$ cat config.mk
export PLATFORM = ihp-sg13g2
export DESIGN_NAME = fifo_access_ctrl
export DESIGN_NICKNAME = d
export VERILOG_FILES = /design/src/rtl/fifo_ctrl_pkg.sv /design/src/rtl/rr_arb2.sv /design/src/rtl/fifo_access_ctrl.sv
export SDC_FILE = /design/constraint.sdc
export NUM_CORES = 1
export LEC_CHECK = 0
export BUFFER_PORTS_ARGS = -buffer_cell sg13g2_buf_2
export CAP_MARGIN = 20
export CORE_MARGIN = 20
export CORE_UTILIZATION = 40
export DETAILED_ROUTE_END_ITERATION = 7
export PLACE_DENSITY_LB_ADDON = 0.2
export SLEW_MARGIN = 20
export SYNTH_ARGS = -nofsm -noshare
export SYNTH_HDL_FRONTEND = slang
export SYNTH_SLANG_ARGS = --single-unit
$ cat constraint.sdc
create_clock -name clk -period 1.2 [get_ports clk]
set_input_delay 0.24 -clock clk [delete_from_list [all_inputs] [get_ports clk]]
set_output_delay 0.24 -clock clk [all_outputs]
set_load 0.01 [all_outputs]
$ cat src/rtl/fifo_ctrl_pkg.sv
// Shared parameters and read-sequencer state encoding for the FIFO access controller.
package fifo_ctrl_pkg;

    localparam int DATA_W = 8;
    localparam int DEPTH  = 16;
    localparam int CNT_W  = 5;

    typedef enum logic [1:0] {
        R_IDLE    = 2'd0,
        R_ISSUE   = 2'd1,
        R_CAPTURE = 2'd2
    } rd_state_t;

endpackage

$ cat src/rtl/rr_arb2.sv
// Two-requester round-robin arbiter; grant is combinational, the last-winner pointer is registered.
module rr_arb2 (
    input  logic       clk,
    input  logic       rst,
    input  logic       enable,
    input  logic [1:0] elig,
    output logic [1:0] grant
);

    // last = 1 means requester 1 won most recently, so requester 0 wins a tie
    logic last;

    always_comb begin
        grant = 2'b00;
        if (enable) begin
            if (elig == 2'b11) begin
                grant = last ? 2'b01 : 2'b10;
            end else begin
                grant = elig;
            end
        end
    end

    always_ff @(posedge clk or posedge rst) begin
        if (rst) begin
            last <= 1'b1;
        end else if (grant[0]) begin
            last <= 1'b0;
        end else if (grant[1]) begin
            last <= 1'b1;
        end
    end

endmodule

$ cat src/rtl/fifo_access_ctrl.sv
// Shares one FIFO between two write producers and one read consumer; tracks occupancy
// and drives the FIFO strobes from registers.
import fifo_ctrl_pkg::*;

module fifo_access_ctrl (
    input  logic              clk,
    input  logic              rst,
    input  logic              p0_req,
    input  logic [DATA_W-1:0] p0_data,
    output logic              p0_ack,
    input  logic              p1_req,
    input  logic [DATA_W-1:0] p1_data,
    output logic              p1_ack,
    input  logic              c_req,
    output logic              c_valid,
    output logic [DATA_W-1:0] c_data,
    output logic              fifo_wr,
    output logic [DATA_W-1:0] fifo_din,
    output logic              fifo_rd,
    input  logic [DATA_W-1:0] fifo_dout,
    output logic [CNT_W-1:0]  count,
    output logic              full,
    output logic              empty,
    output rd_state_t         rd_state
);

    // Handshakes: a requester holds req (and its data) until it sees a one-cycle
    // ack/c_valid pulse; a req still high while ack is high is not a new request.
    logic [1:0]       elig;
    logic [1:0]       grant;
    logic             wr_allow;
    logic             rd_issue;
    logic             capture;
    logic [CNT_W-1:0] count_next;
    rd_state_t        state_q;
    rd_state_t        state_d;

    assign elig     = {p1_req & ~p1_ack, p0_req & ~p0_ack};
    assign wr_allow = (count != CNT_W'(DEPTH));
    assign rd_state = state_q;

    rr_arb2 u_arb (
        .clk    (clk),
        .rst    (rst),
        .enable (wr_allow),
        .elig   (elig),
        .grant  (grant)
    );

    always_comb begin
        state_d  = state_q;
        rd_issue = 1'b0;
        capture  = 1'b0;
        case (state_q)
            R_IDLE: begin
                if (c_req && !c_valid && (count != '0)) begin
                    rd_issue = 1'b1;
                    state_d  = R_ISSUE;
                end
            end
            R_ISSUE: begin
                state_d = R_CAPTURE;
            end
            R_CAPTURE: begin
                capture = 1'b1;
                state_d = R_IDLE;
            end
            default: begin
                state_d = R_IDLE;
            end
        endcase
    end

    always_ff @(posedge clk or posedge rst) begin
        if (rst) begin
            state_q <= R_IDLE;
        end else begin
            state_q <= state_d;
        end
    end

    // Both blocking conditions look at the current count, so this never wraps.
    assign count_next = count + CNT_W'(grant[0] | grant[1]) - CNT_W'(rd_issue);

    always_ff @(posedge clk or posedge rst) begin
        if (rst) begin
            p0_ack   <= 1'b0;
            p1_ack   <= 1'b0;
            fifo_wr  <= 1'b0;
            fifo_din <= '0;
            fifo_rd  <= 1'b0;
            c_valid  <= 1'b0;
            c_data   <= '0;
            count    <= '0;
            full     <= 1'b0;
            empty    <= 1'b1;
        end else begin
            p0_ack  <= grant[0];
            p1_ack  <= grant[1];
            fifo_wr <= grant[0] | grant[1];
            if (grant[0]) begin
                fifo_din <= p0_data;
            end else if (grant[1]) begin
                fifo_din <= p1_data;
            end
            fifo_rd <= rd_issue;
            c_valid <= capture;
            if (capture) begin
                c_data <= fifo_dout;
            end
            count <= count_next;
            full  <= (count_next == CNT_W'(DEPTH));
            empty <= (count_next == '0);
        end
    end

endmodule

# Yosys cells after proc, flatten, opt, wreduce, memory -nomap -nowiden
# Index checks and enable logic that the tools add are counted.
# Widths: inputs -> output; s select.
classes:
  n_addsub: 2
  reduce_logical: 7
  bitwise: 6
  n_eq_ne: 6
  muxes: 12
op_table:
  columns: ["cell", "count"]
  rows:
  - ["$mux 8", 2]
  - ["$mux 2", 4]
  - ["$add 5x1->5", 1]
  - ["$eq 5x5->1 const B", 1]
  - ["$logic_not 5->1", 1]
  - ["$mux 1", 5]
  - ["$ne 5x5->1 const B", 1]
  - ["$reduce_bool 5->1", 1]
  - ["$sub 5x1->5", 1]
  - ["$eq 2x2->1 const B", 2]
  - ["$pmux 2 s2", 1]
  - ["$and 1x1->1", 2]
  - ["$eq 2x1->1 const B", 1]
  - ["$logic_and 1x1->1", 2]
  - ["$logic_not 2->1", 1]
  - ["$ne 2x2->1 const B", 1]
  - ["$not 1->1", 2]
  - ["$or 1x1->1", 2]
  - ["$reduce_bool 2->1", 1]
  - ["$logic_not 1->1", 1]
word_totals:
  wordCells: 45
  regBits: 31

# Depth between registers and ports, before layout
# Gate-level depths: netlist of the first run.
logic_depth:
  word_depth: 9
  depth_mapped: 6
  ltp_nobuf: 5

# By module
# Synthesis of the first run repeated with hierarchy kept, for this count alone.
hier_totals:
  hier_cells: 138
  hier_area_um2: 2601.8
modules_own_cells:
  columns: ["module", "n_inst", "cells_each", "area_per_inst_um2"]
  rows:
  - ["fifo_access_ctrl", 1, 129, 2485.7]
  - ["rr_arb2", 1, 9, 116.1]

# Least setup slack after synthesis of the first run
# No wires, ideal clock.
synth_timing:
  path_kind: "input-to-reg"
  startpoint: "input port p1_req"
  endpoint: "register fifo_din[0]"
  slack_ns: 0.150
  required_time_ns: 1.078
  cell_stages: 5
  arrival_time_ns: 0.928
  path_cell_list: "nor2b_1 > a21o_1 > buf_1 > mux2_1 > mux2_1"
synth_between:
  elab_chain_len: 5
  word_cells_on_any_way: 6
synth_rtl:
  columns: ["element", "line_no", "text"]
  rows:
  - ["start: declaration", "fifo_access_ctrl.sv:11", "input logic p1_req,"]
  - ["$and 1x1->1 (*)", "fifo_access_ctrl.sv:38", "assign elig = {p1_req & ~p1_ack, p0_req & ~p0_ack};"]
  - ["$eq 2x2->1", "rr_arb2.sv:16", "if (elig == 2'b11) begin"]
  - ["$mux 2 (*)", "rr_arb2.sv:16", null]
  - ["$mux 2 (*)", "rr_arb2.sv:15", "if (enable) begin"]
  - ["$mux 8 or $reduce_bool 2->1 (tied branches)", null, null]
  - ["end signal: assignment", "fifo_access_ctrl.sv:102", "fifo_din <= p0_data;"]
  - ["end signal: assignment", "fifo_access_ctrl.sv:104", "fifo_din <= p1_data;"]
  - ["end: declaration", "fifo_access_ctrl.sv:18", "output logic [DATA_W-1:0] fifo_din,"]
# Mark *: on every way between the ends. The rest lies on a longest branch, timed or not.
# A chain may end at the register's enable or synchronous reset.

# Worst setup path after layout of the first run
layout_timing:
  startpoint: "register count[1]"
  endpoint: "register count[4]"
layout_between:
  elab_chain_len: 5
  word_cells_on_any_way: 9
layout_rtl:
  columns: ["element", "line_no", "text"]
  rows:
  - ["start: declaration", "fifo_access_ctrl.sv:21", "output logic [CNT_W-1:0] count,"]
  - ["start signal: assignment", "fifo_access_ctrl.sv:111", "count <= count_next;"]
  - ["$ne 5x5->1 or $reduce_bool 5->1 (tied branches)", "fifo_access_ctrl.sv:39, fifo_access_ctrl.sv:56", null]
  - ["$mux 2 or $logic_and 1x1->1 (tied branches)", "rr_arb2.sv:15, fifo_access_ctrl.sv:56", null]
  - ["$or 1x1->1 or $mux 1 (tied branches)", "fifo_access_ctrl.sv:83, fifo_access_ctrl.sv:56", null]
  - ["$add 5x1->5 or $mux 1 (tied branches)", "fifo_access_ctrl.sv:83, fifo_access_ctrl.sv:54", null]
  - ["$sub 5x1->5 (*)", "fifo_access_ctrl.sv:83", "assign count_next = count + CNT_W'(grant[0] | grant[1]) - CNT_W'(rd_issue);"]
  - ["net count_next[4]", "fifo_access_ctrl.sv:34", "logic [CNT_W-1:0] count_next;"]
# Mark *: on every way through the listed nets, which the timed path passes. The rest lies on a longest branch.

==> impl_metrics.toml, run 1 <==
[min_path]
worstHoldStart = "fifo_dout[3]"
min_path_cells = 2
worstHoldPathType = "input port to flip-flop"
hold_end = "c_data[3]$_DFFE_PP0P_"

[detailed_routing]
routed-wl-metal4_um = 138
via_count = 1173
via_per_inst = 5.722
detail_route.wl_per_cell_um = 26.62
drc = 0
wl_metal3_um = 2348
routed_wl_um = 5458
drt_iter0_markers = 102
dr.pass1.iters = 4
wl_metal2_um = 2971
final_antenna_net_count = 0

[setup_path]
path_cells = "buf_1 -> nand2_1 -> a221oi_1 -> and2_1 -> and3_1 -> nor3_1"
path_class = "flip-flop to flip-flop"
endpoint_kind = "flip-flop"
max_stage_delay_ns = 0.19
rr_startpoint = "count[1]$_DFF_PP0_"
critPathSlowestCell = "dfrbpq_1"
cp.required_ns = 1.30
worst-path-max-fanout = 8
r2r_slack_ns = 0.11
r2r-end = "count[4]$_DFF_PP0_"
worst-r2r-cell-count = 6
arrival_ns = 1.19
critPathLaunchType = "flip-flop"

[cts]
h-tree-depth = 3
cts_sinks = 31
cts_buffers = 9
ctsResizeCount = 0
cts_tree = "done"
ctsLongestPathBuffers = 2
ctsHoldBuffers = 0
clkLatencyLatePin_ns = 0.22
cts.clk_slew.worst_paths_ns = 0.04
root_buffer = "buf_4"

[die]
n_tap_cell = 0
dieArea_um2 = 14670
initial_core_util_pct = 43.18
core_area_um2 = 6096
row_count = 20
ios = 59
die_x_um = 121.1
die_h_um = 121.1

[layout]
stdcell_count = 205
finalNetCount = 235
antennaDiodeCount = 0
syn2layout_area_growth_pct = 29.36
drive_above_1_share_pct = 37.07

[pwr]
power_density_nw_per_um2 = 1092
irDropWorstVdd_mv = 5.853
leakagePower_nw = 188.6

[synth]
syn-num-nets = 150
yosys.area.top_type = "dfrbpq_1"
synth_simple_gate_area_share_pct = 16.82
synth_compound_gate_area_share_pct = 4.338
yosysTopAreaCellShare_pct = 57.69
ys_seq_area_share_pct = 57.69
synth-xor-area-share_pct = 1.654
ys.warnings.count = 1
avgSynthCellArea_um2 = 21.76
ys_types = 29
synth.area.mux_share_pct = 16.54
ys_ff_latch = 31
ys_top_cells_by_area = "dfrbpq_1, mux2_1, nor2_1, nor2b_1, nor4_2"
synth_area_um2 = 2633
synth_comb_area_leader = "simple AND/OR/NAND/NOR gates"
netlist_instances = 121

[placed_design]
dpl_worst_slack_ns = 0.007623
dpl.cell_count = 191
place_hpwl_um = 4379
numPortBuffers = 58
globalplace.congestion = 0.5263

[global_routing]
grt_overflow = 0
grt_pass1_wl_um = 8236
grt_usage_pct = 5.375
grt_max_degree = 9
grt_pass1_vias = 1210
antenna_found_initial = 0

[sta]
slew_violations = 0
max_slew_margin_pct = 91.51
finalHoldViolCount = 0
setup_tns_ns = 0
tightest_slew_ns = 0.2128
drv_fanout = 0
setup_slack_ns = 0.1105
setup_violations = 0
fmax_ghz = 0.9179
rsz0062_at_grt = "no"
skew_ns = 0.003801
period_share_pct = 90.79
min_period_ns = 1.089

[job]
cap_violations = 0

[status]
status = "complete, no violations"
## layer usage
metal / track usage [%] / vias to the layer above / part of all wire (%)
Metal1: - / 621 / -
Metal2: 14.15 / 531 / 54
Metal3: 7.901 / 21 / 43
Metal4: 0.2632 / 0 / 2.5
Metal5: 0 / - / 0
## Yosys cell counts
master,n
a21o_1,1
buf_4,1
nor2_2,1
xnor2_1,3
nor3_1,3
dfrbpq_1,31
nand4_1,2
nand2b_2,2
a21oi_1,2
a221oi_1,1
nor2_1,9
nand2_2,1
nand2b_1,2
nand2_1,5
buf_1,2
and2_1,3
o21ai_1,4
or4_1,2
nor2b_1,6
nor4_1,2
a22oi_1,3
inv_1,3
or3_1,1
buf_8,1
nand3_1,1
nor4_2,2
mux2_1,24
and3_1,2
buf_2,1
## power breakdown
part | switching [mW] | internal (mW)
clock network | 0.231 | 0.276
registers | 0.129 | 1.91
logic | 0.572 | 0.600
## how the worst max path moves through the flow
stage | start | end | slack (ns) | depth (start not counted)
after CTS | count[0]$_DFF_PP0_ | count[3]$_DFF_PP0_ | 0.05 | 5
after global routing | count[1]$_DFF_PP0_ | count[4]$_DFF_PP0_ | 0.005 | 6
after global placement | p0_req | fifo_din[6]$_DFFE_PP0P_ | 0.07 | 5
after detailed placement | p0_req | fifo_din[2]$_DFFE_PP0P_ | 0.008 | 5
final | count[1]$_DFF_PP0_ | count[4]$_DFF_PP0_ | 0.11 | 6
after floorplan | p1_req | fifo_din[0]$_DFFE_PP0P_ | 0.15 | 5
## flip-flops by register name, indices dropped and copies added (netlist names)
signal      cells
c_data          8
empty           1
c_valid         1
fifo_rd         1
fifo_wr         1
u_arb.last      1
rd_state        2
fifo_din        8
full            1
p1_ack          1
count           5
p0_ack          1
## through the flow
stage               utilization [%]  area (µm²)  power (mW)  hold slack [ns]
detailed placement            53.13        3239       3.238           0.2667
floorplan                         -        2633       2.750           0.2773
global route                  55.86        3406       3.924           0.1923
CTS                           55.36        3375       3.756           0.2023
global placement              53.13        3239       3.199           0.2658
finish                        55.86        3406       3.720           0.2130
## layout make-up
class | instances | area, µm²
timing repair buffer | 79 | 698.5
clock buffer | 9 | 130.6
fill | 339 | 2691
inverter | 3 | 16.33
multi-input combinational | 82 | 1036
sequential | 31 | 1519
clock inverter | 1 | 5.443
## worst max-delay path: cells and delay by family, from the launching register on
family / cells / cell delay, ns
buffers and inverters: 1 / 0.16
AND/OR/NAND/NOR: 4 / 0.46
AO/OA/AOI/OAI: 1 / 0.15
flip-flops: 1 / 0.19
## kinds of logic after synthesis
logic type,after synthesis
AO/OA/AOI/OAI,11
XOR/XNOR,3
buffers and inverters,8
flip-flops,31
multiplexers,24
AND/OR/NAND/NOR,44
## cell usage in the layout, fill, tap and decap left out, types with 2 or more instances in the layout
| cell | netlist | routed |
|---|---|---|
| nor4_2 | 2 | 2 |
| a22oi_1 | 3 | 3 |
| and2_1 | 3 | 3 |
| o21ai_1 | 4 | 4 |
| inv_1 | 3 | 4 |
| nand2_1 | 5 | 5 |
| nor2b_1 | 6 | 6 |
| buf_1 | 2 | 18 |
| buf_4 | 1 | 9 |
| and3_1 | 2 | 2 |
| a21oi_1 | 2 | 2 |
| buf_2 | 1 | 60 |
| nand2b_1 | 2 | 2 |
| mux2_1 | 24 | 24 |
| nand4_1 | 2 | 2 |
| nor2_1 | 9 | 9 |
| or4_1 | 2 | 2 |
| nor4_1 | 2 | 2 |
| nand2b_2 | 2 | 2 |
| xnor2_1 | 3 | 3 |
| nor3_1 | 3 | 3 |
| dfrbpq_1 | 31 | 31 |
## timing repair
action / CTS / global route
endpoints found under the setup margin: 0 / 9
setup buffers: 0 / 4
hold endpoints to repair: 0 / 0
(Power assumes the default switching activity.)
==> inputs of run 2 (changes only) <==
Settings changed: ABC_AREA from default to 1.
==> run 2 against run 1 <==
  * The run now ends with negative setup slack unresolved
  * Hold slack better by 0.0042 ns
  * Non-clock buffer count increased by 20
  * Synthesized cell count is 22% higher
  * Clock skew increased by 0.0012 ns
  * Routed wire length is 7.7% higher
  * Synthesized area decreased by 1.1%
  * Combinational power up 45%
  * Cell count grew 27%
  * Flip-flop and latch count did not move
  * Design area rose by 8.8%
  * Critical path type unchanged
  * Largest cell class unchanged
  * Largest power group unchanged
  * Highest routed layer unchanged
==> impl_metrics.toml, run 2 <==
[sta]
setup_slack_ns = -0.1527
fmax_ghz = 0.7393
max_slew_margin_pct = 90.84
skew_ns = 0.005036
rsz0062_at_grt = "yes"
slew_violations = 0
period_share_pct = 112.7
finalHoldViolCount = 0
setup_violations = 4
tightest_slew_ns = 0.2296
min_period_ns = 1.353
drv_fanout = 0

[detailed_routing]
drc = 0
routed-wl-metal4_um = 112
wl_metal2_um = 3270
dr.pass1.iters = 4
routed_wl_um = 5879
final_antenna_net_count = 0
detail_route.wl_per_cell_um = 22.52
wl_metal3_um = 2496
via_count = 1332
drt_iter0_markers = 69
via_per_inst = 5.103

[placed_design]
post_dp_cell_area_um2 = 3467
globalplace.congestion = 0.5417
dpl_worst_slack_ns = -0.2603
place_hpwl_um = 4716
numPortBuffers = 58

[synth]
synth_compound_gate_area_share_pct = 8.711
synth.area.mux_share_pct = 5.575
ys_ff_latch = 31
ys_seq_area_share_pct = 58.33
synth-xor-area-share_pct = 2.230
yosysTopAreaCellShare_pct = 58.33
synth_ff_type = "dfrbpq_1"
ys.warnings.count = 1
synth_area_um2 = 2604
synth_most_common_cell = "dfrbpq_1"
synth_comb_area_leader = "simple AND/OR/NAND/NOR gates"
syn-num-nets = 177
synth_simple_gate_area_share_pct = 21.46
ys_types = 24
yosys.area.top_type = "dfrbpq_1"
synthTopCellsByCount = "dfrbpq_1, nand2_1, nor2_1"
avgSynthCellArea_um2 = 17.59
netlist_instances = 148
ys_top_cells_by_area = "dfrbpq_1, nand2_1, mux2_1, nor2_1, o21ai_1"

[global_routing]
grt_pass1_vias = 1380
grt_max_degree = 9
antenna_found_initial = 0
grt_usage_pct = 5.613
grt_overflow = 0
grt_pass1_wl_um = 8618

[layout]
layout_common_cells = "buf_2, buf_1, dfrbpq_1"
syn2layout_area_growth_pct = 42.30
nFillCells = 333
drive_above_1_share_pct = 38.31
finalNetCount = 285
antennaDiodeCount = 0
fin_area_um2 = 3705
final_common_cell = "buf_2"
reg.largest.list = "c_data x8, fifo_din x8, count x5"

[cts]
clkLatencyLatePin_ns = 0.22
ctsLongestPathBuffers = 2
ctsHoldBuffers = 0
root_buffer = "buf_4"
h-tree-depth = 3
cts_buffers = 9
cts_tree = "done"
cts.clk_slew.worst_paths_ns = 0.04
cts_sinks = 31

[setup_path]
path_class = "flip-flop to flip-flop"
cp.required_ns = 1.29
arrival_ns = 1.45
rr_startpoint = "count[3]$_DFF_PP0_"
endpoint_kind = "flip-flop"
critPathLaunchType = "flip-flop"
cp-startpoint = "count[3]$_DFF_PP0_"
worst-path-max-fanout = 3

[die]
die_h_um = 120.7
dieArea_um2 = 14560
core_area_um2 = 6060
row_count = 20
initial_core_util_pct = 42.96
ios = 59
die_x_um = 120.7
n_tap_cell = 0

[pwr]
power_density_nw_per_um2 = 1203
leakagePower_nw = 170.4
irDropWorstVdd_mv = 9.888

[min_path]
worstHoldStart = "fifo_dout[0]"
worstHoldPathType = "input port to flip-flop"

[status]
failed_checks = "negative setup slack"
status = "finished with violations"

[job]
cap_violations = 0
==> run 2: cell types whose count changed in the layout (fill, tap and decap cells not counted), sizes merged, moves of 4 or more <==
cell / change
o21ai: +8
nand3: +4
buf: +26
nand2: +21
mux2: -16
inv: +11
nor2: +8
a21oi: +9
nor4: -4
==> run 2: through the flow <==
step / TNS [ns] / power [mW] / hold slack (ns) / utilization [%] / cells
after floorplan: -0.05860 / 3.066 / 0.2939 / - / 148
final: -0.4163 / 4.456 / 0.2172 / 61.14 / 261
after global routing: -0.9087 / 4.725 / 0.2020 / 61.14 / 261
after CTS: -0.2903 / 4.445 / 0.2104 / 60.48 / 260
after global placement: -0.6207 / 3.757 / 0.2785 / 57.22 / 242
after detailed placement: -1.099 / 3.814 / 0.2818 / 57.22 / 242
==> run 2: timing repair <==
item	in CTS	in global routing
endpoints found under the setup margin	5	8
resized for setup	1	7
setup buffers	2	1
pin swaps	4	2
gates cloned	0	0
==> run 2: critical path, cell delays in order (launching register included) <==
cell	delay, ns
dfrbpq_2	0.19
nor2_2	0.07
nand3_1	0.08
buf_4	0.10
o21ai_1	0.13
buf_2	0.13
nor3_2	0.04
nor2_2	0.09
nand3_1	0.12
nand2_1	0.07
nand2_2	0.05
nand2_2	0.04
nand2_1	0.06
nor2b_1	0.05
==> run 2: cell families after synthesis <==
| group | after synthesis |
|---|---|
| multiplexers | 8 |
| flip-flops | 31 |
| AND/OR/NAND/NOR | 65 |
| buffers and inverters | 16 |
| AO/OA/AOI/OAI | 24 |
| XOR/XNOR | 4 |
==> run 2: final timing paths <==
| path | slack, ns | cells after the start | endpoint |
|---|---|---|---|
| min | 0.22 | 2 | c_data[0]$_DFFE_PP0P_ |
| max in group asynchronous | 0.54 | 3 | count[0]$_DFF_PP0_ |
| min in group asynchronous | 0.37 | 2 | rd_state[1]$_DFFE_PP0P_ |
| min reg2reg | 0.29 | 2 | fifo_din[2]$_DFFE_PP0P_ |
| max reg2reg | -0.15 | 13 | full$_DFF_PP0_ |
| max | -0.15 | 13 | full$_DFF_PP0_ |
==> run 2: layout make-up <==
| type | count | area, µm² | share of cell area [%] |
|---|---|---|---|
| inverters | 14 | 79.83 | 2.155 |
| clock buffers | 15 | 174.2 | 4.701 |
| flip-flops and latches | 31 | 1524 | 41.14 |
| clock inverters | 1 | 5.443 | 0.1469 |
| multi-input cells | 101 | 1038 | 28.01 |
| repair buffers | 99 | 883.6 | 23.85 |
==> run 2: report_power, final <==
group | total (mW) | switching (mW) | internal, mW
Combinational | 1.70 | 0.874 | 0.826
Clock | 0.584 | 0.251 | 0.332
Sequential | 2.17 | 0.142 | 2.03
==> run 2: per-layer routing <==
metal	share of wire [%]	vias to the layer above	global-route usage (%)
Metal1	-	728	-
Metal2	56	576	14.43
Metal3	42	28	8.732
Metal4	1.9	0	0
Metal5	0	-	0
